File: config.mk
export PLATFORM = ihp-sg13g2
export DESIGN_NAME = cw_disp_scan
export DESIGN_NICKNAME = d
export VERILOG_FILES = /design/src/rtl/cw_disp_pkg.sv /design/src/rtl/cw_bcd_to_seg.sv /design/src/rtl/cw_disp_scan.sv
export SDC_FILE = /design/constraint.sdc
export NUM_CORES = 1
export LEC_CHECK = 0
export ABC_AREA = 1
export BUFFER_PORTS_ARGS = -buffer_cell sg13g2_buf_2
export CAP_MARGIN = 40
export CELL_PAD_IN_SITES_DETAIL_PLACEMENT = 2
export CELL_PAD_IN_SITES_GLOBAL_PLACEMENT = 2
export CORE_UTILIZATION = 35
export CTS_BUF_LIST = sg13g2_buf_4 sg13g2_buf_8
export DETAILED_ROUTE_END_ITERATION = 7
export PLACE_DENSITY_LB_ADDON = 0.1
export SYNTH_ARGS = -nofsm -noshare
export SYNTH_HDL_FRONTEND = slang
export SYNTH_HIERARCHICAL = 1
export SYNTH_SLANG_ARGS = --single-unit
File: constraint.sdc
create_clock -name i_Clk -period 1.8 [get_ports i_Clk]
set_input_delay 0 -clock i_Clk [delete_from_list [all_inputs] [get_ports i_Clk]]
set_output_delay 0 -clock i_Clk [all_outputs]
set_load 0.05 [all_outputs]
File: src/rtl/cw_disp_pkg.sv
// Shared constants and types for the multiplexed 7-segment display driver.
package cw_disp_pkg;

  localparam logic [6:0] SEG_0    = 7'h3F;
  localparam logic [6:0] SEG_1    = 7'h06;
  localparam logic [6:0] SEG_2    = 7'h5B;
  localparam logic [6:0] SEG_3    = 7'h4F;
  localparam logic [6:0] SEG_4    = 7'h66;
  localparam logic [6:0] SEG_5    = 7'h6D;
  localparam logic [6:0] SEG_6    = 7'h7D;
  localparam logic [6:0] SEG_7    = 7'h07;
  localparam logic [6:0] SEG_8    = 7'h7F;
  localparam logic [6:0] SEG_9    = 7'h6F;
  localparam logic [6:0] SEG_DASH = 7'h40;
  localparam logic [6:0] SEG_OFF  = 7'h00;

  localparam int DEF_REFRESH_DIV  = 50000;
  localparam int DEF_BLINK_FRAMES = 64;

  typedef enum logic {
    ST_OFF,
    ST_SCAN
  } state_t;

endpackage

File: src/rtl/cw_bcd_to_seg.sv
// Combinational BCD to 7-segment decoder; non-decimal codes show a dash.
module cw_bcd_to_seg
  import cw_disp_pkg::*;
(
  input  logic [3:0] bcd,
  output logic [6:0] seg
);

  always_comb begin
    seg = SEG_DASH;
    case (bcd)
      4'd0: seg = SEG_0;
      4'd1: seg = SEG_1;
      4'd2: seg = SEG_2;
      4'd3: seg = SEG_3;
      4'd4: seg = SEG_4;
      4'd5: seg = SEG_5;
      4'd6: seg = SEG_6;
      4'd7: seg = SEG_7;
      4'd8: seg = SEG_8;
      4'd9: seg = SEG_9;
      default: seg = SEG_DASH;
    endcase
  end

endmodule

File: src/rtl/cw_disp_scan.sv
// Multiplexed 7-segment scanner with per-frame BCD snapshot (no tearing).
// Optional blinking of masked digits is enabled by defining CW_DISP_BLINK_EN.
module cw_disp_scan
  import cw_disp_pkg::*;
#(
  parameter int NUM_DIGITS  = 6,
  parameter int REFRESH_DIV = DEF_REFRESH_DIV,
  parameter int DIV_W       = 16
`ifdef CW_DISP_BLINK_EN
  , parameter int BLINK_FRAMES = DEF_BLINK_FRAMES
`endif
) (
  input  logic                    i_Clk,
  input  logic                    i_Rst,
  input  logic [4*NUM_DIGITS-1:0] i_Bcd,
`ifdef CW_DISP_BLINK_EN
  input  logic [NUM_DIGITS-1:0]   i_Blink_Mask,
`endif
  output logic [6:0]              o_Seg,
  output logic [NUM_DIGITS-1:0]   o_Dig,
  output logic                    o_Frame_Start
);

  localparam int               IDX_W    = $clog2(NUM_DIGITS);
  localparam logic [IDX_W-1:0] LAST_IDX = IDX_W'(NUM_DIGITS - 1);
  localparam logic [DIV_W-1:0] DIV_LAST = DIV_W'(REFRESH_DIV - 1);

  logic [DIV_W-1:0]        presc;
  logic                    scan_tick;
  state_t                  state, state_nxt;
  logic [IDX_W-1:0]        idx, idx_nxt;
  logic                    take_snap;
  logic [4*NUM_DIGITS-1:0] snap, bcd_src;
  logic [3:0]              sel_bcd;
  logic [6:0]              dec_seg, seg_nxt;
  logic [NUM_DIGITS-1:0]   dig_nxt;

  assign scan_tick = (presc == DIV_LAST);

  always_comb begin
    state_nxt = state;
    idx_nxt   = idx;
    take_snap = 1'b0;
    case (state)
      ST_OFF: begin
        if (scan_tick) begin
          state_nxt = ST_SCAN;
          idx_nxt   = '0;
          take_snap = 1'b1;
        end
      end
      ST_SCAN: begin
        if (scan_tick) begin
          if (idx == LAST_IDX) begin
            idx_nxt   = '0;
            take_snap = 1'b1;
          end else begin
            idx_nxt = idx + 1'b1;
          end
        end
      end
      default: state_nxt = ST_OFF;
    endcase
  end

  // The registered outputs must show the newly selected digit on the same
  // edge a snapshot is taken, so the digit is picked from the live bus then.
  assign bcd_src = take_snap ? i_Bcd : snap;

  always_comb begin
    sel_bcd = '0;
    dig_nxt = '0;
    for (int k = 0; k < NUM_DIGITS; k++) begin
      if (idx_nxt == IDX_W'(k)) begin
        sel_bcd    = bcd_src[4*k +: 4];
        dig_nxt[k] = 1'b1;
      end
    end
  end

  cw_bcd_to_seg u_dec (
    .bcd (sel_bcd),
    .seg (dec_seg)
  );

`ifdef CW_DISP_BLINK_EN
  localparam int FC_W = $clog2(BLINK_FRAMES + 1);

  logic [FC_W-1:0]       frame_cnt;
  logic                  phase, phase_nxt, frame_wrap;
  logic [NUM_DIGITS-1:0] mask_snap, mask_src;

  assign frame_wrap = (state == ST_SCAN) && scan_tick && (idx == LAST_IDX);
  assign phase_nxt  = (frame_wrap && frame_cnt == FC_W'(BLINK_FRAMES - 1)) ? ~phase : phase;
  assign mask_src   = take_snap ? i_Blink_Mask : mask_snap;
  assign seg_nxt    = (phase_nxt && |(mask_src & dig_nxt)) ? SEG_OFF : dec_seg;

  always_ff @(posedge i_Clk or posedge i_Rst) begin
    if (i_Rst) begin
      frame_cnt <= '0;
      phase     <= 1'b0;
      mask_snap <= '0;
    end else begin
      if (frame_wrap) begin
        frame_cnt <= (frame_cnt == FC_W'(BLINK_FRAMES - 1)) ? '0 : frame_cnt + 1'b1;
      end
      phase <= phase_nxt;
      if (take_snap) begin
        mask_snap <= i_Blink_Mask;
      end
    end
  end
`else
  assign seg_nxt = dec_seg;
`endif

  always_ff @(posedge i_Clk or posedge i_Rst) begin
    if (i_Rst) begin
      presc         <= '0;
      state         <= ST_OFF;
      idx           <= '0;
      snap          <= '0;
      o_Seg         <= SEG_OFF;
      o_Dig         <= '0;
      o_Frame_Start <= 1'b0;
    end else begin
      presc         <= scan_tick ? '0 : presc + 1'b1;
      state         <= state_nxt;
      idx           <= idx_nxt;
      o_Frame_Start <= take_snap;
      if (take_snap) begin
        snap <= i_Bcd;
      end
      if (scan_tick) begin
        o_Dig <= dig_nxt;
        o_Seg <= seg_nxt;
      end
    end
  end

endmodule

**Yosys cells after proc, flatten, opt, wreduce, memory -nomap -nowiden**

Memories as Yosys holds them, arrays and structs flattened. A register that Yosys moved wholly into a read port is not among the register bits.
Cells that the tools add are included.
Widths: inputs -> output; s select.

- Register bits: 51
- Memory bits (read-only): 112
- Bits of input ports: 26
- Output and inout bits: 14
- Word-level logic and storage cells: 41
- Memories: 1

- Add/subtract/negate cells: 2
- Equality and inequality tests: 7
- Mux-type cells: 23
- Bitwise logic cells: 1
- Reduce and logical (&&, ||, !) cells: 1

Memory list:

| memory | words | bits a word | read ports | clocked after Yosys merged registers in | wr ports | RTL line | source |
|---|---|---|---|---|---|---|---|
| (name not given) | 16 | 7 | 1 | 1 | 0 | cw_bcd_to_seg.sv:11 | `case (bcd)` |

Operators by type and width:

| kind | number |
|---|---|
| $mux 24 | 1 |
| $mux 4 | 6 |
| $add 16x1->16 const B | 1 |
| $eq 16x16->1 const B | 1 |
| $mux 16 | 1 |
| $mux 1 | 10 |
| $eq 3x3->1 const B | 3 |
| $mux 3 | 3 |
| $eq 3x2->1 const B | 2 |
| $pmux 3 s2 | 1 |
| $add 3x1->3 const B | 1 |
| $eq 3x1->1 const B | 1 |
| $logic_not 3->1 | 1 |
| $pmux 1 s2 | 1 |
| $not 1->1 | 1 |

**Logic depth before layout (Yosys ltp)**

- Depth in word-level cells: 11
- Depth in mapped cells: 21

**Cells and area by module**

Netlist, hierarchy kept.

Modules (own cells, without submodules):

| module | times used | cells each | area an instance (µm²) |
|---|---|---|---|
| cw_disp_scan | 1 | 293 | 4804.5 |
| cw_bcd_to_seg | 1 | 25 | 219.5 |

**Worst setup path before layout**

No wires, ideal clock.

- Path type: register to register
- Start point: reg presc[0]
- End point: reg o_Seg[4]
- Setup time: 121 ps
- Data arrival time: 1745 ps
- Required time: 1679 ps
- Path slack: -66 ps
- Stages on the path, launching flop included: 19
- Path buffers: 3
- Clock period less this slack: 1866 ps
- Cell sequence: dfrbpq_1 > nand2_2 > nor3_2 > nand3_1 > buf_2 > nor2_1 > a21oi_1 > buf_4 > buf_2 > nand2_1 > o21ai_1 > nor2b_1 > nor2_1 > nand3_1 > nand2b_2 > nand2_2 > inv_2 > nor3_2 > mux2_1

- Elaborated cells on any way between the ends: 20
- Classes of those cells: eq/ne: 6; mux: 13; reduce/logical: 1

RTL lines:

| item | RTL line | source |
|---|---|---|
| from (decl) | cw_disp_scan.sv:28 | `logic [DIV_W-1:0] presc;` |
| from (signal assigned) | cw_disp_scan.sv:127 | `presc <= scan_tick ? '0 : presc + 1'b1;` |
| $eq 16x16->1 * | cw_disp_scan.sv:38 | `assign scan_tick = (presc == DIV_LAST);` |
| $mux 1 (on tied branches) | cw_disp_scan.sv:53, cw_disp_scan.sv:46 |  |
| $pmux 1 s2 * | cw_disp_scan.sv:44 | `case (state)` |
| $mux 24 * | - |  |
| via bcd_src[5] | cw_disp_scan.sv:33 | `logic [4*NUM_DIGITS-1:0] snap, bcd_src;` |
| $mux 4 * (5 in series) | cw_disp_scan.sv:74 | `if (idx_nxt == IDX_W'(k)) begin` |
| via sel_bcd[1] | cw_disp_scan.sv:34 | `logic [3:0] sel_bcd;` |
| to (decl) | cw_disp_scan.sv:19 | `output logic [6:0] o_Seg,` |

Mark *: on every way through the listed nets, which the timed path passes. The rest lies on a longest branch.
A chain may end at the register's enable or synchronous reset.

**Final worst setup path**

- Start point: reg presc[1]
- End point: reg o_Seg[0]

- Word-level cells in the longest chain between the ends: 10
- Elaborated cells on any way between the ends: 20
- Classes of those cells: eq/ne: 6; mux: 13; reduce/logical: 1

RTL lines:

| item | RTL line | source |
|---|---|---|
| $eq 16x16->1 * | cw_disp_scan.sv:38 |  |
| $mux 3 (tied with other cells) | cw_disp_scan.sv:53 | `if (scan_tick) begin` |
| $pmux 3 s2 / $pmux 1 s2 (equally long branches) | cw_disp_scan.sv:44 |  |
| $logic_not 3->1 / $mux 24 (equally long branches) | - |  |
| $mux 4 (5 in series) | cw_disp_scan.sv:74 |  |
| $mux 4 * | cw_disp_scan.sv:74 |  |
| via sel_bcd[1] | cw_disp_scan.sv:34 |  |

Marked as above.

==> reports/qor.yml <==
run_status:
  outcome: "finished with violations"
  violations: "max-fanout violations, negative setup slack"
setup_path:
  critPathKind: "flop to flop"
  path_delay_family: "simple AND/OR/NAND/NOR gates"
  required_ns: 2.02
  cp_cell_sequence: "nand2_2, nor3_2, nand3_1, buf_4, nor3_2, buf_2, nor2_2, nand2_2, nand3_1, nor2b_1, nor2_2, nand3_1, buf_2, nand2b_2, buf_2, xnor2_1, mux2_1"
  start_kind: "flop"
  crit_fanout: 7
  crit_arrival_ns: 2.25
  end_kind: "flop"
  cpPeakStageDelay_ns: 0.19
  slowest_stage: "dfrbpq_1"
  crit_buf_inv: 4
sta:
  rsz0062_at_grt: "true"
  max_freq_mhz: 491
  finalSetupViolCount: 7
  finalSetupTns_ns: -1.49
  worst_slack_ns: -0.235
  drv_fanout: 1
  tightestPinTransition_ns: 0.248
  min_period_over_period: 1.13
  slew_headroom: 0.901
  clock_skew_ns: 0.00330
  hold_viol_final: 0
  layout_min_cycle_time_ns: 2.04
  drv_slew: 0
clock_tree:
  cts_tree: "built"
  clock-sinks: 58
  cts_buffer_depth: 2
  clockRootBuffer: "buf_4"
  cts_made_buffers: 17
  htreeDepth: 4
  clkLatencyLatePin_ns: 0.34
  clkTransAtPathRegs_ns: 0.03
synth:
  avgSynthCellArea_sq_um: 15.8
  yosys.cell_count.top_type: "dfrbpq_1"
  ys_ff_latch: 58
  yosysTopAreaCell: "dfrbpq_1"
  synth_simple_gate_area_frac: 0.252
  synth_common_cells: "58 x dfrbpq_1, 52 x nand2_1, 46 x inv_1"
  synth-compound-area-share: 0.0704
  synthMuxAreaShare: 0.0253
  synth_xor_area_frac: 0.0202
  synthDistinctLibCells: 24
  syn_inst: 318
  ys_seq_area_frac: 0.566
  synth_comb_area_leader: "simple AND/OR/NAND/NOR gates"
  syn-num-nets: 344
  synth_top_area_share: 0.566
  yosysWarnings: 4
  ys.flop_type: "dfrbpq_1"
  ys_top_cells_by_area: "dfrbpq_1 57%, nand2_1 7.5%, nor2_1 5.5%"
  syn-cell-area_sq_um: 5020
detailed_routing:
  drc: 0
  drt_first_pass_iters: 4
  drtIter0Drc: 118
  dr_wl_metal4_um: 82
  wl_metal3_um: 4320
  wl_metal2_um: 7580
  wl_per_cell_um: 24.0
  vias: 2577
  postRouteAntennaNets: 0
  postRouteWirelength_um: 12000
  drt-vias-per-instance: 5.16
final_layout:
  final_nets: 521
  antennaDiodeCount: 0
  drive_gt1_frac: 0.255
  postLayoutCellArea_sq_um: 7200
  syn2layout_area_growth_pct: 43.3
die:
  die-area_sq_um: 24000
  die_w_um: 155
  rows: 31
  start_util: 0.359
  io_pins: 40
  die_y_um: 155
  nWellTaps: 0
  core-area_sq_um: 14000
global_routing:
  grt_pass1_vias: 2852
  grt_usage: 0.0727
  grt_antenna_before_repair: 0
  grt_pass1_wl_um: 19100
  grt-ovfl-total: 0
  grt_max_degree: 17
placed_design:
  detailedPlace.worstSlack_ns: -0.342
  port-buffer-count: 39
  placed_cell_area_sq_um: 5990
  place_congestion: 0.475
  dp_hpwl_um: 8730
power_and_ir_drop:
  ir_drop_uv: 4750
  power_density_nw_per_um2: 390
  p_leak_nw: 465
flow_run:
  max_cap_violations: 0
hold_path:
  hold_class: "input pin to flop"
registers in the layout (all words and copies together), names as in the netlist:
| signal | cells |
|---|---|
| idx | 3 |
| o_Dig | 6 |
| o_Frame_Start | 1 |
| o_Seg | 7 |
| presc | 16 |
| snap | 24 |
| state | 1 |
metrics by stage:
stage	utilization	hold WS [ns]	instances	total power, mW
finish	0.514	0.240	499	2.81
global route	0.514	0.225	499	2.90
floorplan	-	0.111	318	1.69
CTS	0.508	0.228	494	2.83
detailed placement	0.428	0.203	429	1.72
global placement	0.428	0.197	429	1.72
final timing paths:
check | slack [ns] | from | depth (start not counted) | endpoint
max reg2reg | -0.24 | presc[1]$_DFF_PP0_ | 17 | o_Seg[0]$_DFFE_PP0P_
max | -0.24 | presc[1]$_DFF_PP0_ | 17 | o_Seg[0]$_DFFE_PP0P_
min | 0.24 | i_Bcd[21] | 4 | snap[21]$_DFF_PP0_
min reg2reg | 0.29 | o_Dig[2]$_DFFE_PP0P_ | 2 | o_Dig[2]$_DFFE_PP0P_
max in group asynchronous | 0.91 | i_Rst | 5 | presc[15]$_DFF_PP0_
min in group asynchronous | 0.35 | i_Rst | 3 | o_Frame_Start$_DFF_PP0_
per-layer routing:
layer,part of all wire,vias up,GRT usage
Metal5,0.00058,-,0
Metal4,0.0068,2,0
Metal3,0.36,17,0.0966
Metal2,0.63,1153,0.207
Metal1,-,1405,-
where the power goes:
group	internal, mW	switching [mW]
clock	0.679	0.395
sequential	1.65	0
combinational	0.0482	0.0331
total	2.38	0.428
tightest hold or removal path, cell delays in order:
cell           delay, ns
dlygate4sd3_1       0.36
buf_2               0.08
nand2_1             0.04
nand2_1             0.06
area by class of cell:
| type | instances | area [sq um] |
|---|---|---|
| clock buffers | 17 | 392 |
| clock inverters | 6 | 32.7 |
| fillers | 899 | 6810 |
| inverters | 48 | 274 |
| multi-input cells | 205 | 2010 |
| flip-flops and latches | 58 | 2840 |
| repair buffers | 165 | 1650 |
layout by cell type, fill, tap and decap left out, types with 2 or more instances in the layout:
cell type,netlist,final
nor3_1,8,6
xnor2_1,6,6
inv_1,46,51
nand3_1,11,11
o21ai_1,26,26
dfrbpq_1,58,56
nand2_1,52,42
nor2_2,0,18
dlygate4sd3_1,0,25
nand2b_2,1,2
nor2_1,38,20
nand2_2,4,14
mux2_1,7,7
dfrbpq_2,0,2
nand4_1,2,2
buf_4,1,6
buf_8,0,20
inv_4,1,2
nor2b_2,1,5
nor2b_1,29,25
a21oi_2,0,5
a21oi_1,13,8
buf_1,1,85
nor3_2,4,6
buf_2,5,45
kinds of logic (layout without fill, tap and decap cells):
logic type / Yosys count / after routing
compound gates: 39 / 39
xor+xnor: 7 / 7
buf+inv: 55 / 236
flops: 58 / 58
mux: 7 / 7
simple gates: 152 / 152
timing repair:
item / in CTS / in global routing
endpoints found under the hold margin: 26 / 0
resized for setup: 36 / 8
setup buffers: 17 / 5
setup endpoints to repair: 7 / 7
pin swaps: 21 / 14
hold buffers: 25 / 0
Note: power is estimated with default switching activity, not from simulation.
